`src/rtl/perf_defs_pkg.sv`:
```
// Shared definitions for the performance-counter UART reporter:
// frame geometry, FSM state encodings and a baud-counter width helper.
package perf_defs;

   localparam int NUM_WORDS           = 6;
   localparam int BYTES_PER_WORD      = 4;
   localparam int DATA_BYTES          = NUM_WORDS * BYTES_PER_WORD;
   localparam int FRAME_BYTES         = 26;
   localparam int BITS_PER_FRAME_BYTE = 10;

   typedef enum logic [2:0] {
      ST_IDLE = 3'd0,
      ST_SYNC = 3'd1,
      ST_DATA = 3'd2,
      ST_CSUM = 3'd3,
      ST_FIN  = 3'd4
   } state_t;

   // Width of a counter that runs 0..cpb-1; never narrower than one bit.
   function automatic int baud_width(input int cpb);
      return (cpb > 1) ? $clog2(cpb) : 1;
   endfunction

endpackage

```
`src/rtl/perf_uart_reporter_uart_tx_byte.sv`:
```
// Single-byte 8N1 UART transmitter. Holds each bit for CLKS_PER_BIT cycles
// and reports ready during the last cycle of the stop bit so the caller can
// load the next byte with no idle gap.
module uart_tx_byte
   import perf_defs::*;
#(
   parameter int CLKS_PER_BIT = 868
) (
   input  logic       clk,
   input  logic       reset,
   input  logic       load,
   input  logic [7:0] data,
   output logic       tx,
   output logic       ready
);

   localparam int                BAUD_W    = baud_width(CLKS_PER_BIT);
   localparam logic [BAUD_W-1:0] BAUD_LAST = BAUD_W'(CLKS_PER_BIT - 1);
   localparam logic [3:0]        STOP_IDX  = 4'(BITS_PER_FRAME_BYTE - 1);

   logic              active_reg;
   logic              tx_reg;
   logic [7:0]        shift_reg;
   logic [3:0]        bit_cnt_reg;
   logic [BAUD_W-1:0] baud_reg;
   logic              baud_last;
   logic              stop_end;

   assign baud_last = (baud_reg == BAUD_LAST);
   // Last cycle of the stop bit: the next byte may start on the coming edge.
   assign stop_end  = active_reg && (bit_cnt_reg == STOP_IDX) && baud_last;
   assign ready     = !active_reg || stop_end;
   assign tx        = tx_reg;

   // Bit timing and serialisation: start bit, 8 data bits LSB first, stop bit.
   always_ff @(posedge clk) begin
      if (reset) begin
         active_reg  <= 1'b0;
         tx_reg      <= 1'b1;
         shift_reg   <= 8'h00;
         bit_cnt_reg <= 4'd0;
         baud_reg    <= '0;
      end else if (load && ready) begin
         active_reg  <= 1'b1;
         tx_reg      <= 1'b0;
         shift_reg   <= data;
         bit_cnt_reg <= 4'd0;
         baud_reg    <= '0;
      end else if (active_reg) begin
         if (baud_last) begin
            baud_reg <= '0;
            if (bit_cnt_reg == STOP_IDX) begin
               active_reg <= 1'b0;
               tx_reg     <= 1'b1;
            end else begin
               bit_cnt_reg <= bit_cnt_reg + 4'd1;
               if (bit_cnt_reg == STOP_IDX - 4'd1) begin
                  tx_reg <= 1'b1;
               end else begin
                  tx_reg    <= shift_reg[0];
                  shift_reg <= {1'b0, shift_reg[7:1]};
               end
            end
         end else begin
            baud_reg <= baud_reg + BAUD_W'(1);
         end
      end
   end

endmodule

```
`src/rtl/perf_uart_reporter.sv`:
```
// Snapshots six 32-bit performance counters on request and streams them out
// as a 26-byte UART frame: sync byte, 24 little-endian data bytes, XOR checksum.
module perf_uart_reporter
   import perf_defs::*;
#(
   parameter int         CLKS_PER_BIT = 868,
   parameter logic [7:0] SYNC_BYTE    = 8'hA5
) (
   input  logic        clk,
   input  logic        reset,
   input  logic        start,
   input  logic [31:0] cycle_count,
   input  logic [31:0] instr_count,
   input  logic [31:0] mem_read_count,
   input  logic [31:0] mem_write_count,
   input  logic [31:0] rf_read_count,
   input  logic [31:0] rf_write_count,
   output logic        tx,
   output logic        busy,
   output logic        done
);

   // Frame byte index of the last data byte (sync byte is index 0).
   localparam logic [4:0] LAST_DATA_IDX = 5'(FRAME_BYTES - 2);

   state_t      state_reg;
   logic        busy_reg;
   logic        done_reg;
   logic [4:0]  byte_idx_reg;
   logic [7:0]  csum_reg;
   logic [31:0] snap_reg   [NUM_WORDS];
   logic [31:0] counters   [NUM_WORDS];
   logic [7:0]  snap_bytes [DATA_BYTES];

   logic        load;
   logic [7:0]  load_data;
   logic        tx_ready;

   assign counters[0] = cycle_count;
   assign counters[1] = instr_count;
   assign counters[2] = mem_read_count;
   assign counters[3] = mem_write_count;
   assign counters[4] = rf_read_count;
   assign counters[5] = rf_write_count;

   // Flatten the snapshot into transmit order: word by word, LSB byte first.
   for (genvar gi = 0; gi < DATA_BYTES; gi++) begin : g_snap_bytes
      assign snap_bytes[gi] = snap_reg[gi / BYTES_PER_WORD][(gi % BYTES_PER_WORD) * 8 +: 8];
   end

   assign busy = busy_reg;
   assign done = done_reg;

   // Choose the next byte for the transmitter. In SYNC/DATA the current frame
   // index equals the data index of the following byte.
   always_comb begin
      load      = 1'b0;
      load_data = SYNC_BYTE;
      case (state_reg)
         ST_IDLE, ST_FIN: begin
            load      = start;
            load_data = SYNC_BYTE;
         end
         ST_SYNC, ST_DATA: begin
            load = tx_ready;
            if (byte_idx_reg == LAST_DATA_IDX) begin
               load_data = csum_reg;
            end else begin
               load_data = snap_bytes[byte_idx_reg];
            end
         end
         default: begin
            load      = 1'b0;
            load_data = SYNC_BYTE;
         end
      endcase
   end

   // Frame sequencer: snapshot, byte sequencing, running checksum, busy/done.
   always_ff @(posedge clk) begin
      if (reset) begin
         state_reg    <= ST_IDLE;
         busy_reg     <= 1'b0;
         done_reg     <= 1'b0;
         byte_idx_reg <= 5'd0;
         csum_reg     <= 8'h00;
         for (int w = 0; w < NUM_WORDS; w++) begin
            snap_reg[w] <= 32'h0;
         end
      end else begin
         done_reg <= 1'b0;
         case (state_reg)
            ST_IDLE, ST_FIN: begin
               if (start) begin
                  for (int w = 0; w < NUM_WORDS; w++) begin
                     snap_reg[w] <= counters[w];
                  end
                  csum_reg     <= 8'h00;
                  byte_idx_reg <= 5'd0;
                  busy_reg     <= 1'b1;
                  state_reg    <= ST_SYNC;
               end else begin
                  state_reg <= ST_IDLE;
               end
            end
            ST_SYNC: begin
               if (tx_ready) begin
                  csum_reg     <= csum_reg ^ load_data;
                  byte_idx_reg <= byte_idx_reg + 5'd1;
                  state_reg    <= ST_DATA;
               end
            end
            ST_DATA: begin
               if (tx_ready) begin
                  byte_idx_reg <= byte_idx_reg + 5'd1;
                  if (byte_idx_reg == LAST_DATA_IDX) begin
                     state_reg <= ST_CSUM;
                  end else begin
                     csum_reg <= csum_reg ^ load_data;
                  end
               end
            end
            ST_CSUM: begin
               if (tx_ready) begin
                  state_reg    <= ST_FIN;
                  busy_reg     <= 1'b0;
                  done_reg     <= 1'b1;
                  byte_idx_reg <= 5'd0;
               end
            end
            default: begin
               state_reg <= ST_IDLE;
               busy_reg  <= 1'b0;
            end
         endcase
      end
   end

   uart_tx_byte #(
      .CLKS_PER_BIT (CLKS_PER_BIT)
   ) u_tx (
      .clk   (clk),
      .reset (reset),
      .load  (load),
      .data  (load_data),
      .tx    (tx),
      .ready (tx_ready)
   );

endmodule

```
`config.mk`:
```
export PLATFORM = ihp-sg13g2
export DESIGN_NAME = perf_uart_reporter
export DESIGN_NICKNAME = d
export VERILOG_FILES = /design/src/rtl/perf_defs_pkg.sv /design/src/rtl/perf_uart_reporter_uart_tx_byte.sv /design/src/rtl/perf_uart_reporter.sv
export SDC_FILE = /design/constraint.sdc
export NUM_CORES = 1
export LEC_CHECK = 0
export BUFFER_PORTS_ARGS = -buffer_cell sg13g2_buf_2
export CAP_MARGIN = 20
export CELL_PAD_IN_SITES_DETAIL_PLACEMENT = 0
export CELL_PAD_IN_SITES_GLOBAL_PLACEMENT = 1
export CORE_MARGIN = 22
export CORE_UTILIZATION = 46
export DETAILED_ROUTE_END_ITERATION = 16
export GPL_TIMING_DRIVEN = 0
export MAX_ROUTING_LAYER = Metal4
export PLACE_DENSITY_LB_ADDON = 0.1
export SKIP_LAST_GASP = 1
export SYNTH_ARGS = -nofsm -noshare
export SYNTH_HDL_FRONTEND = slang
export SYNTH_SLANG_ARGS = --single-unit
```
`constraint.sdc`:
```
create_clock -name clk -period 1.77 [get_ports clk]
set_input_delay 0.354 -clock clk [delete_from_list [all_inputs] [get_ports clk]]
set_output_delay 0.354 -clock clk [all_outputs]
set_load 0.005 [all_outputs]
```
# Yosys cells after proc, flatten, opt, wreduce, memory -nomap -nowiden
# Memory sizes are Yosys's and may differ from the RTL's.
# Cells that the tools add are included.
[totals] regBits=42 ramBits=192 in_bits=195 elab_cells=116 memories=1
[memory_table] name="snap_reg" words=6 word_bits=32 rd=6 rd_ports_with_merged_regs=0 write_ports=6 line="perf_uart_reporter.sv:31" source="logic [31:0] snap_reg [NUM_WORDS];"
[op_classes] addsub=3 n_lt_le_gt_ge=1 eq_ne=17 mux=52 bitwise=11 n_reduce_logical=21
[op_table] cell="32-bit 2-to-1 mux" n=6
[op_table] cell="8-bit 2-to-1 mux" n=13
[op_table] cell="8-bit binary-select mux with 5-bit select" n=1
[op_table] cell="8-bit one-hot mux with 3 select lines" n=1
[op_table] cell="1-bit 2-to-1 mux" n=19
[op_table] cell="5-bit 2-to-1 mux" n=3
[op_table] cell="5-bit one-hot mux with 3 select lines" n=1
[op_table] cell="3-bit 2-to-1 mux" n=4
[op_table] cell="2-bit != test (second input constant)" n=6
[op_table] cell="3-bit one-hot mux with 4 select lines" n=1
[op_table] cell="4-bit AND reduction" n=3
[op_table] cell="10-bit by 1-bit adder with 10-bit output (second input constant)" n=1
[op_table] cell="10-bit equality test (second input constant)" n=1
[op_table] cell="10-bit 2-to-1 mux" n=1
[op_table] cell="4-bit equality test (second input constant)" n=2
[op_table] cell="2-bit OR reduction" n=4
[op_table] cell="8-bit XOR" n=1
[op_table] cell="3-bit by 2-bit equality test with 1-bit output (second input constant)" n=2
[op_table] cell="6-bit >= comparator (second input constant)" n=1
[op_table] cell="2-bit by 1-bit != test with 1-bit output (second input constant)" n=3
[op_table] cell="5-bit NOT with 6-bit output" n=1
[op_table] cell="1-bit OR" n=6
[op_table] cell="3-bit AND reduction" n=2
[op_table] cell="3-bit nonzero test" n=2
[op_table] cell="other kinds (15)" n=20

# Logic depth before layout (Yosys ltp)
# Gate-level depths: netlist of the first run.
[depth] ltp_word=10 depth_mapped=9 depth_no_buf=6

# Cells and area by module
# Synthesis of the first run repeated with hierarchy kept, for this count alone.
[unflattened] hier_cells=1242 hier_area_um2=21567.0
[by_module_without_submodules] mod="perf_uart_reporter" instances=1 cells_each=1111 area_per_inst_um2=19333.7 seq_area_each_um2=10287.6
[by_module_without_submodules] mod="uart_tx_byte" instances=1 cells_each=131 area_per_inst_um2=2233.3 seq_area_each_um2=1175.7

# Worst setup path before layout of the first run
# No wires, ideal clock.
[synth_path] kind="reg2reg" startpoint="reg byte_idx_reg[0]" endpoint="reg csum_reg[1]" setup_time_ps=118 arrival_time_ps=1181 path_slack_ps=470 path_stages_with_launch=9 n_path_buf=3 synth_period_minus_slack_ps=1300 cell_sequence="dfrbpq_1 buf_4 buf_2 buf_2 mux4_1 a22oi_1 nand3_1 o21ai_1 mux2_1"
[synth_via] elab_chain_len=10
[synth_rtl] item="from (decl)" line="perf_uart_reporter.sv:29" source="logic [4:0] byte_idx_reg;"
[synth_rtl] item="from (signal assigned)" line="perf_uart_reporter.sv:109" source="byte_idx_reg <= byte_idx_reg + 5'd1;"
[synth_rtl] item="from (signal assigned)" line="perf_uart_reporter.sv:115" source="byte_idx_reg <= byte_idx_reg + 5'd1;"
[synth_rtl] item="5-bit NOT with 6-bit output (not written as such)" line="perf_uart_reporter.sv:69" source="load_data = snap_bytes[byte_idx_reg];"
[synth_rtl] item="8-bit binary-select mux with 5-bit select" line="perf_uart_reporter.sv:69"
[synth_rtl] item="8-bit 2-to-1 mux (not written as such) (2 in series)" line="perf_uart_reporter.sv:69"
[synth_rtl] item="8-bit 2-to-1 mux" line="perf_uart_reporter.sv:66" source="if (byte_idx_reg == LAST_DATA_IDX) begin"
[synth_rtl] item="8-bit 2-to-1 mux" line="perf_uart_reporter.sv:59" source="case (state_reg)"
[synth_rtl] item="8-bit XOR" line="perf_uart_reporter.sv:108, perf_uart_reporter.sv:119"
[synth_rtl] item="8-bit 2-to-1 mux" line="perf_uart_reporter.sv:116" source="if (byte_idx_reg == LAST_DATA_IDX) begin"
[synth_rtl] item="8-bit 2-to-1 mux" line="perf_uart_reporter.sv:114" source="if (tx_ready) begin"
[synth_rtl] item="8-bit one-hot mux with 3 select lines" line="perf_uart_reporter.sv:92" source="case (state_reg)"
[synth_rtl] item="to (signal assigned)" line="perf_uart_reporter.sv:108" source="csum_reg <= csum_reg ^ load_data;"
[synth_rtl] item="to (signal assigned)" line="perf_uart_reporter.sv:119" source="csum_reg <= csum_reg ^ load_data;"
[synth_rtl] item="to (decl)" line="perf_uart_reporter.sv:30" source="logic [7:0] csum_reg;"
# Parallel ways exist; a longest one is shown, timed or not. The select of a mux whose other input is x is not followed.
# A chain may end at the register's enable or synchronous reset.

# Worst setup path after layout of the first run
[layout_path] startpoint="reg byte_idx_reg[0]" endpoint="reg csum_reg[5]"
# Same word-level chain as after synthesis.

==> results.cfg, run 1 <==
[outcome]
status = finished, final reports clean

[global_route]
antenna_found_initial = 0
overflow = 0
grt_util_all_layers_pct = 15.2
grt_pass1_wl_um = 83100
grt_pass1_vias = 11000
grt_max_degree = 9

[worst_setup_path]
cp_top_family = buffers and inverters
crit_arrival_ns = 1.89
crit_slowest_cell = nand4_1
ff2ff_path_depth = 9
critPathMaxFanout = 8
crit_chain = buf_4 -> buf_8 -> buf_2 -> buf_4 -> mux4_1 -> a221oi_1 -> nand4_1 -> o21ai_1 -> mux2_1
required_ns = 1.95
path_common_cell = buf_4
rr_endpoint = csum_reg[5]
critPathMaxStageDelay_ns = 0.24
start_kind = flip-flop
worstReg2RegStart = byte_idx_reg[0]
path_class = flip-flop to flip-flop
cp-end-kind = flip-flop
cp_num_buf_inv = 4
ff2ff_setup_slack_ns = 0.06

[routing]
via_count = 10400
avgRoutedWirePerCell_um = 31.1
via_per_inst = 5.68
routed_wl_um = 57000
drtIter0Drc = 451
drc = 0
dr.pass1.iters = 4
drtAntennaViolNets = 0

[synthesis]
yosys_most_used_dff = dfrbpq_1
ys_seq_area_share_pct = 53.1
synth_area_sq_mm = 0.0216
syn_inst = 1271
ys_types = 36
avgSynthCellArea_sq_um = 17.0
yosys_warnings = 1
ys_ff_latch = 234

[finish]
drive_above_1_share_pct = 17.1
area_growth_pct = 28.6
nets = 2028
largest_reg_flops = 192
antenna_cells = 0
fin_util_pct = 59.6

[clock_tree]
clockRootBuffer = buf_8
cts_sinks = 234
clk_pin_slew_worst_paths_ns = 0.03
cts.path.max_buffers = 3
htree_levels = 3
cts_tree = built
hold_buffers = 0
cts-buffers-inserted = 39
clock_latency_ns = 0.30

[pwr]
leakage_nw = 1330
vdd_drop_max_v = 0.0205
fin_total_pwr_mw = 16.0
powerDensity_mw_per_mm2 = 576

[floorplan]
well_tap_count = 0
die_h_um = 261
initial_core_util_pct = 46.3
die-area_sq_mm = 0.0680
rows = 57
chipWidth_um = 261
core-area_sq_mm = 0.0466
top_level_ports = 198

[worst_hold_path]
min-delay-path-class = input pin to flip-flop
min_to = snap_reg[4][26]
hold_path_depth = 3
hp-start = rf_read_count[26]

[flow_run]
maxCapViolations = 0

[placement]
io_buffer_count = 196
gp_congestion = 0.686
hpwlAfterDp_um = 46300

[sta]
worstMarginPinSlew_ns = 0.366
setup_viol = 0
slew_violations = 0
fin_skew_ns = 0.00917
fmax_mhz = 585
fin_crit_ns = 1.71
hold_viol = 0
drv_fanout = 0
maxSlewHeadroom_pct = 85.4
finalCritPeriodShare_pct = 96.6
whs_ns = 0.224
cells in the final DEF (no fill, tap or decap), types with 3 or more instances in the layout:
master | netlist | layout
buf_16 | 0 | 35
buf_8 | 3 | 21
and4_1 | 5 | 5
buf_4 | 5 | 15
buf_2 | 24 | 228
dfrbpq_1 | 234 | 234
nor2b_1 | 12 | 12
a21oi_1 | 213 | 213
o21ai_1 | 32 | 32
mux4_1 | 34 | 34
a21o_1 | 6 | 6
nor3_1 | 6 | 6
a221oi_1 | 5 | 5
or2_1 | 4 | 4
mux2_1 | 42 | 42
tiehi | 1 | 234
buf_1 | 74 | 137
a22oi_1 | 14 | 14
inv_1 | 9 | 9
nand4_1 | 9 | 9
or4_1 | 5 | 5
nand2_1 | 410 | 409
and2_1 | 23 | 22
nor4_2 | 1 | 3
nor4_1 | 6 | 4
xnor2_1 | 7 | 7
nand3_1 | 16 | 16
nand2b_1 | 9 | 9
nor2_1 | 42 | 42
nor2_2 | 5 | 5
xor2_1 | 7 | 7
cell families after synthesis:
kind of cell,Yosys count,synth area share (%)
AOI/OAI and AO/OA,272,11.8
xor gates and xnor gates,14,0.941
buffers and inverters,116,4.42
DFF,234,53.1
muxes,76,9.52
other,1,0.0336
and+or+nand+nor,558,20.2
tightest hold or removal path: stages:
cell and delay [ns]:
buf_2 0.06, nand2_1 0.03, a21oi_1 0.05
metrics by stage:
step	cell area, sq um	TNS [ns]	std cells	setup WS [ns]
floorplan	23300	0	1504	0.470
global route	27800	-0.000325	1834	-0.000325
CTS	27600	-0.00661	1832	-0.00661
detailed placement	25700	-11.80	1787	-0.966
finish	27800	0	1834	0.0599
global placement	25100	-0.553	1700	-0.156
layer usage:
layer   GRT usage (%)  routed length [um]  vias up
Metal2           26.4               28800     4752
Metal1              -                   -     5430
Metal4          0.421                2040        0
Metal5              -                   0        -
Metal3           17.9               26200      235
final cells by class:
class / count / area (sq um)
fillers: 2496 / 18900
multi-input cells: 920 / 9210
inverters: 10 / 56.2
tie cells: 234 / 1700
flip-flops and latches: 234 / 11500
clock buffers: 42 / 1710
plain buffers: 105 / 958
repair buffers: 289 / 2700
how the worst max path moves through the flow:
stage	cells after the start	slack, ns	endpoint	start
final	9	0.06	csum_reg[5]	byte_idx_reg[0]
after global routing	10	-0.0003	csum_reg[3]	byte_idx_reg[2]
after CTS	11	-0.007	csum_reg[1]	byte_idx_reg[1]
after detailed placement	11	-0.97	u_tx.shift_reg[3]	byte_idx_reg[0]
after global placement	8	-0.16	u_tx.shift_reg[3]	byte_idx_reg[0]
after floorplan	8	0.47	csum_reg[1]	byte_idx_reg[0]
timing repair:
item	CTS	global route
setup buffers	3	3
resized for setup	34	23
pin swaps	5	7
setup endpoints to repair	48	130
cloned	0	0
Yosys cell counts (6+ instances only):
master    instances  area, sq um
nor4_1            6         65.3
nand4_1           9         98.0
buf_1            74          537
nand3_1          16          145
inv_1             9         49.0
a21oi_1         213         1930
o21ai_1          32          290
nor3_1            6         54.4
nor2_1           42          305
nor2b_1          12          109
xor2_1            7          102
buf_2            24          218
nand2_1         410         2980
dfrbpq_1        234        11500
mux2_1           42          762
mux4_1           34         1300
a21o_1            6         76.2
and2_1           23          209
nand2b_1          9         81.6
xnor2_1           7          102
a22oi_1          14          152
power by group:
group	internal, mW	total (mW)	switching, mW
logic	1.29	2.99	1.70
registers	8.06	8.30	0.241
clock network	3.08	4.72	1.64
total	12.4	16.0	3.58
(Power assumes the default switching activity.)
==> run 2, diff against run 1 <==
- CELL_PAD_IN_SITES_DETAIL_PLACEMENT: 0 -> not set
- CELL_PAD_IN_SITES_GLOBAL_PLACEMENT: 1 -> not set
- CORE_UTILIZATION: 46 -> 50
==> results.cfg, run 2 (synthesized netlist as in run 1, its figures left out) <==
[outcome]
status = finished, final reports clean

[clock_tree]
cts_sinks = 234
cts-buffers-inserted = 39
clock_latency_ns = 0.30
htree_levels = 3
clk_pin_slew_worst_paths_ns = 0.03
cts.path.max_buffers = 3
clockRootBuffer = buf_8
cts_tree = built

[placement]
hpwlAfterDp_um = 44700
gp_congestion = 0.677
placed_area_sq_mm = 0.0257
place_inst = 1786
io_buffer_count = 196

[finish]
stdcell_count = 1833
layout_common_cells = 410 x nand2_1, 234 x dfrbpq_1, 234 x tiehi
drive_above_1_share_pct = 16.7
nets = 2027
antenna_cells = 0
register_area_sq_mm = 0.0115
multiInputGateArea_sq_mm = 0.00918
area_growth_pct = 28.4
layout_commonest_cell = nand2_1
fin_util_pct = 65.6
largest_reg_flops = 192
nFillCells = 2125
fin_area_sq_mm = 0.0277

[sta]
fin_setup_tns_ns = 0
worstMarginPinSlew_ns = 0.378
fin_skew_ns = 0.00953
maxSlewHeadroom_pct = 84.9
fmax_mhz = 577
finalCritPeriodShare_pct = 98.0
fin_crit_ns = 1.73
hold_viol = 0
slew_violations = 0
grt_setup_unrepaired = true
whs_ns = 0.225
setup_viol = 0
drv_fanout = 0

[worst_setup_path]
start_kind = flip-flop
critPathMaxStageDelay_ns = 0.22
crit_arrival_ns = 1.91
crit_slowest_cell = mux4_1
path_class = flip-flop to flip-flop
required_ns = 1.95
crit_chain = buf_4 -> buf_2 -> buf_4 -> mux2_1 -> mux4_1 -> a22oi_1 -> nand2_1 -> a21o_1 -> a21o_1
cp-end-kind = flip-flop
cp_top_family = multiplexers
cp_num_buf_inv = 3
critPathMaxFanout = 8

[global_route]
grt_pass1_wl_um = 80600
overflow = 0
grt_pass1_vias = 11000
grt_util_all_layers_pct = 15.9
antenna_found_initial = 0
grt_max_degree = 11

[floorplan]
initial_core_util_pct = 51.0
chipWidth_um = 252
rows = 54
well_tap_count = 0
die-area_sq_mm = 0.0634
core-area_sq_mm = 0.0423
die_h_um = 252
top_level_ports = 198

[flow_run]
maxCapViolations = 0

[routing]
drtAntennaViolNets = 0
drc = 0
drtIter0Drc = 722
dr.pass1.iters = 4
via_count = 10400
via_per_inst = 5.70
routed_wl_um = 55200
avgRoutedWirePerCell_um = 30.1

[pwr]
vdd_drop_max_v = 0.0132
leakage_nw = 1070
powerDensity_mw_per_mm2 = 574

[worst_hold_path]
min-delay-path-class = input pin to flip-flop
run 2: path summary, 6_finish.rpt:
kind,from,slack (ns),cells after the start,endpoint
max,byte_idx_reg[1],0.04,9,u_tx.shift_reg[4]
min,rf_read_count[26],0.22,3,snap_reg[4][26]
max reg2reg,byte_idx_reg[1],0.04,9,u_tx.shift_reg[4]
min reg2reg,snap_reg[2][23],0.30,2,snap_reg[2][23]
run 2: routing by layer:
metal	share of wire, %	track usage (%)	vias up	routed length [um]
Metal3	47	19.0	223	25700
Metal4	2.7	0.237	0	1480
Metal5	0	-	-	0
Metal1	-	-	5422	-
Metal2	51	27.6	4803	28000
run 2: cell type report:
cell class / instances / share of cell area (%)
buffer: 105 / 3.43
timing repair buffer: 288 / 9.68
clock buffer: 42 / 6.16
sequential: 234 / 41.3
multi-input combinational: 920 / 33.1
tie: 234 / 6.12
inverter: 10 / 0.203
run 2: repair_timing:
action | CTS | global route
resized for setup | 34 | 19
cloned | 0 | 0
endpoints found under the setup margin | 21 | 63
hold buffers | 0 | 0
setup buffers | 3 | 2
pin swaps | 6 | 8
run 2: metrics by stage:
stage / power [mW] / setup slack [ns]
final: 15.9 / 0.0358
after global routing: 16.4 / -0.0115
after CTS: 15.9 / 0.00823
after detailed placement: 11.1 / -1.03
after global placement: 10.9 / -0.183
after floorplan: 10.1 / 0.470
run 2: power breakdown:
part	internal, mW	switching, mW
clock	3.08	1.60
sequential	8.06	0.238
combinational	1.27	1.69
total	12.4	3.53
run 2: worst reg2reg max path, stage delays in order, from the launching register on:
cell and delay (ns):
dfrbpq_1 0.17, buf_4 0.11, buf_2 0.13, buf_4 0.19
mux2_1 0.20, mux4_1 0.22, a22oi_1 0.16, nand2_1 0.17
a21o_1 0.15, a21o_1 0.11
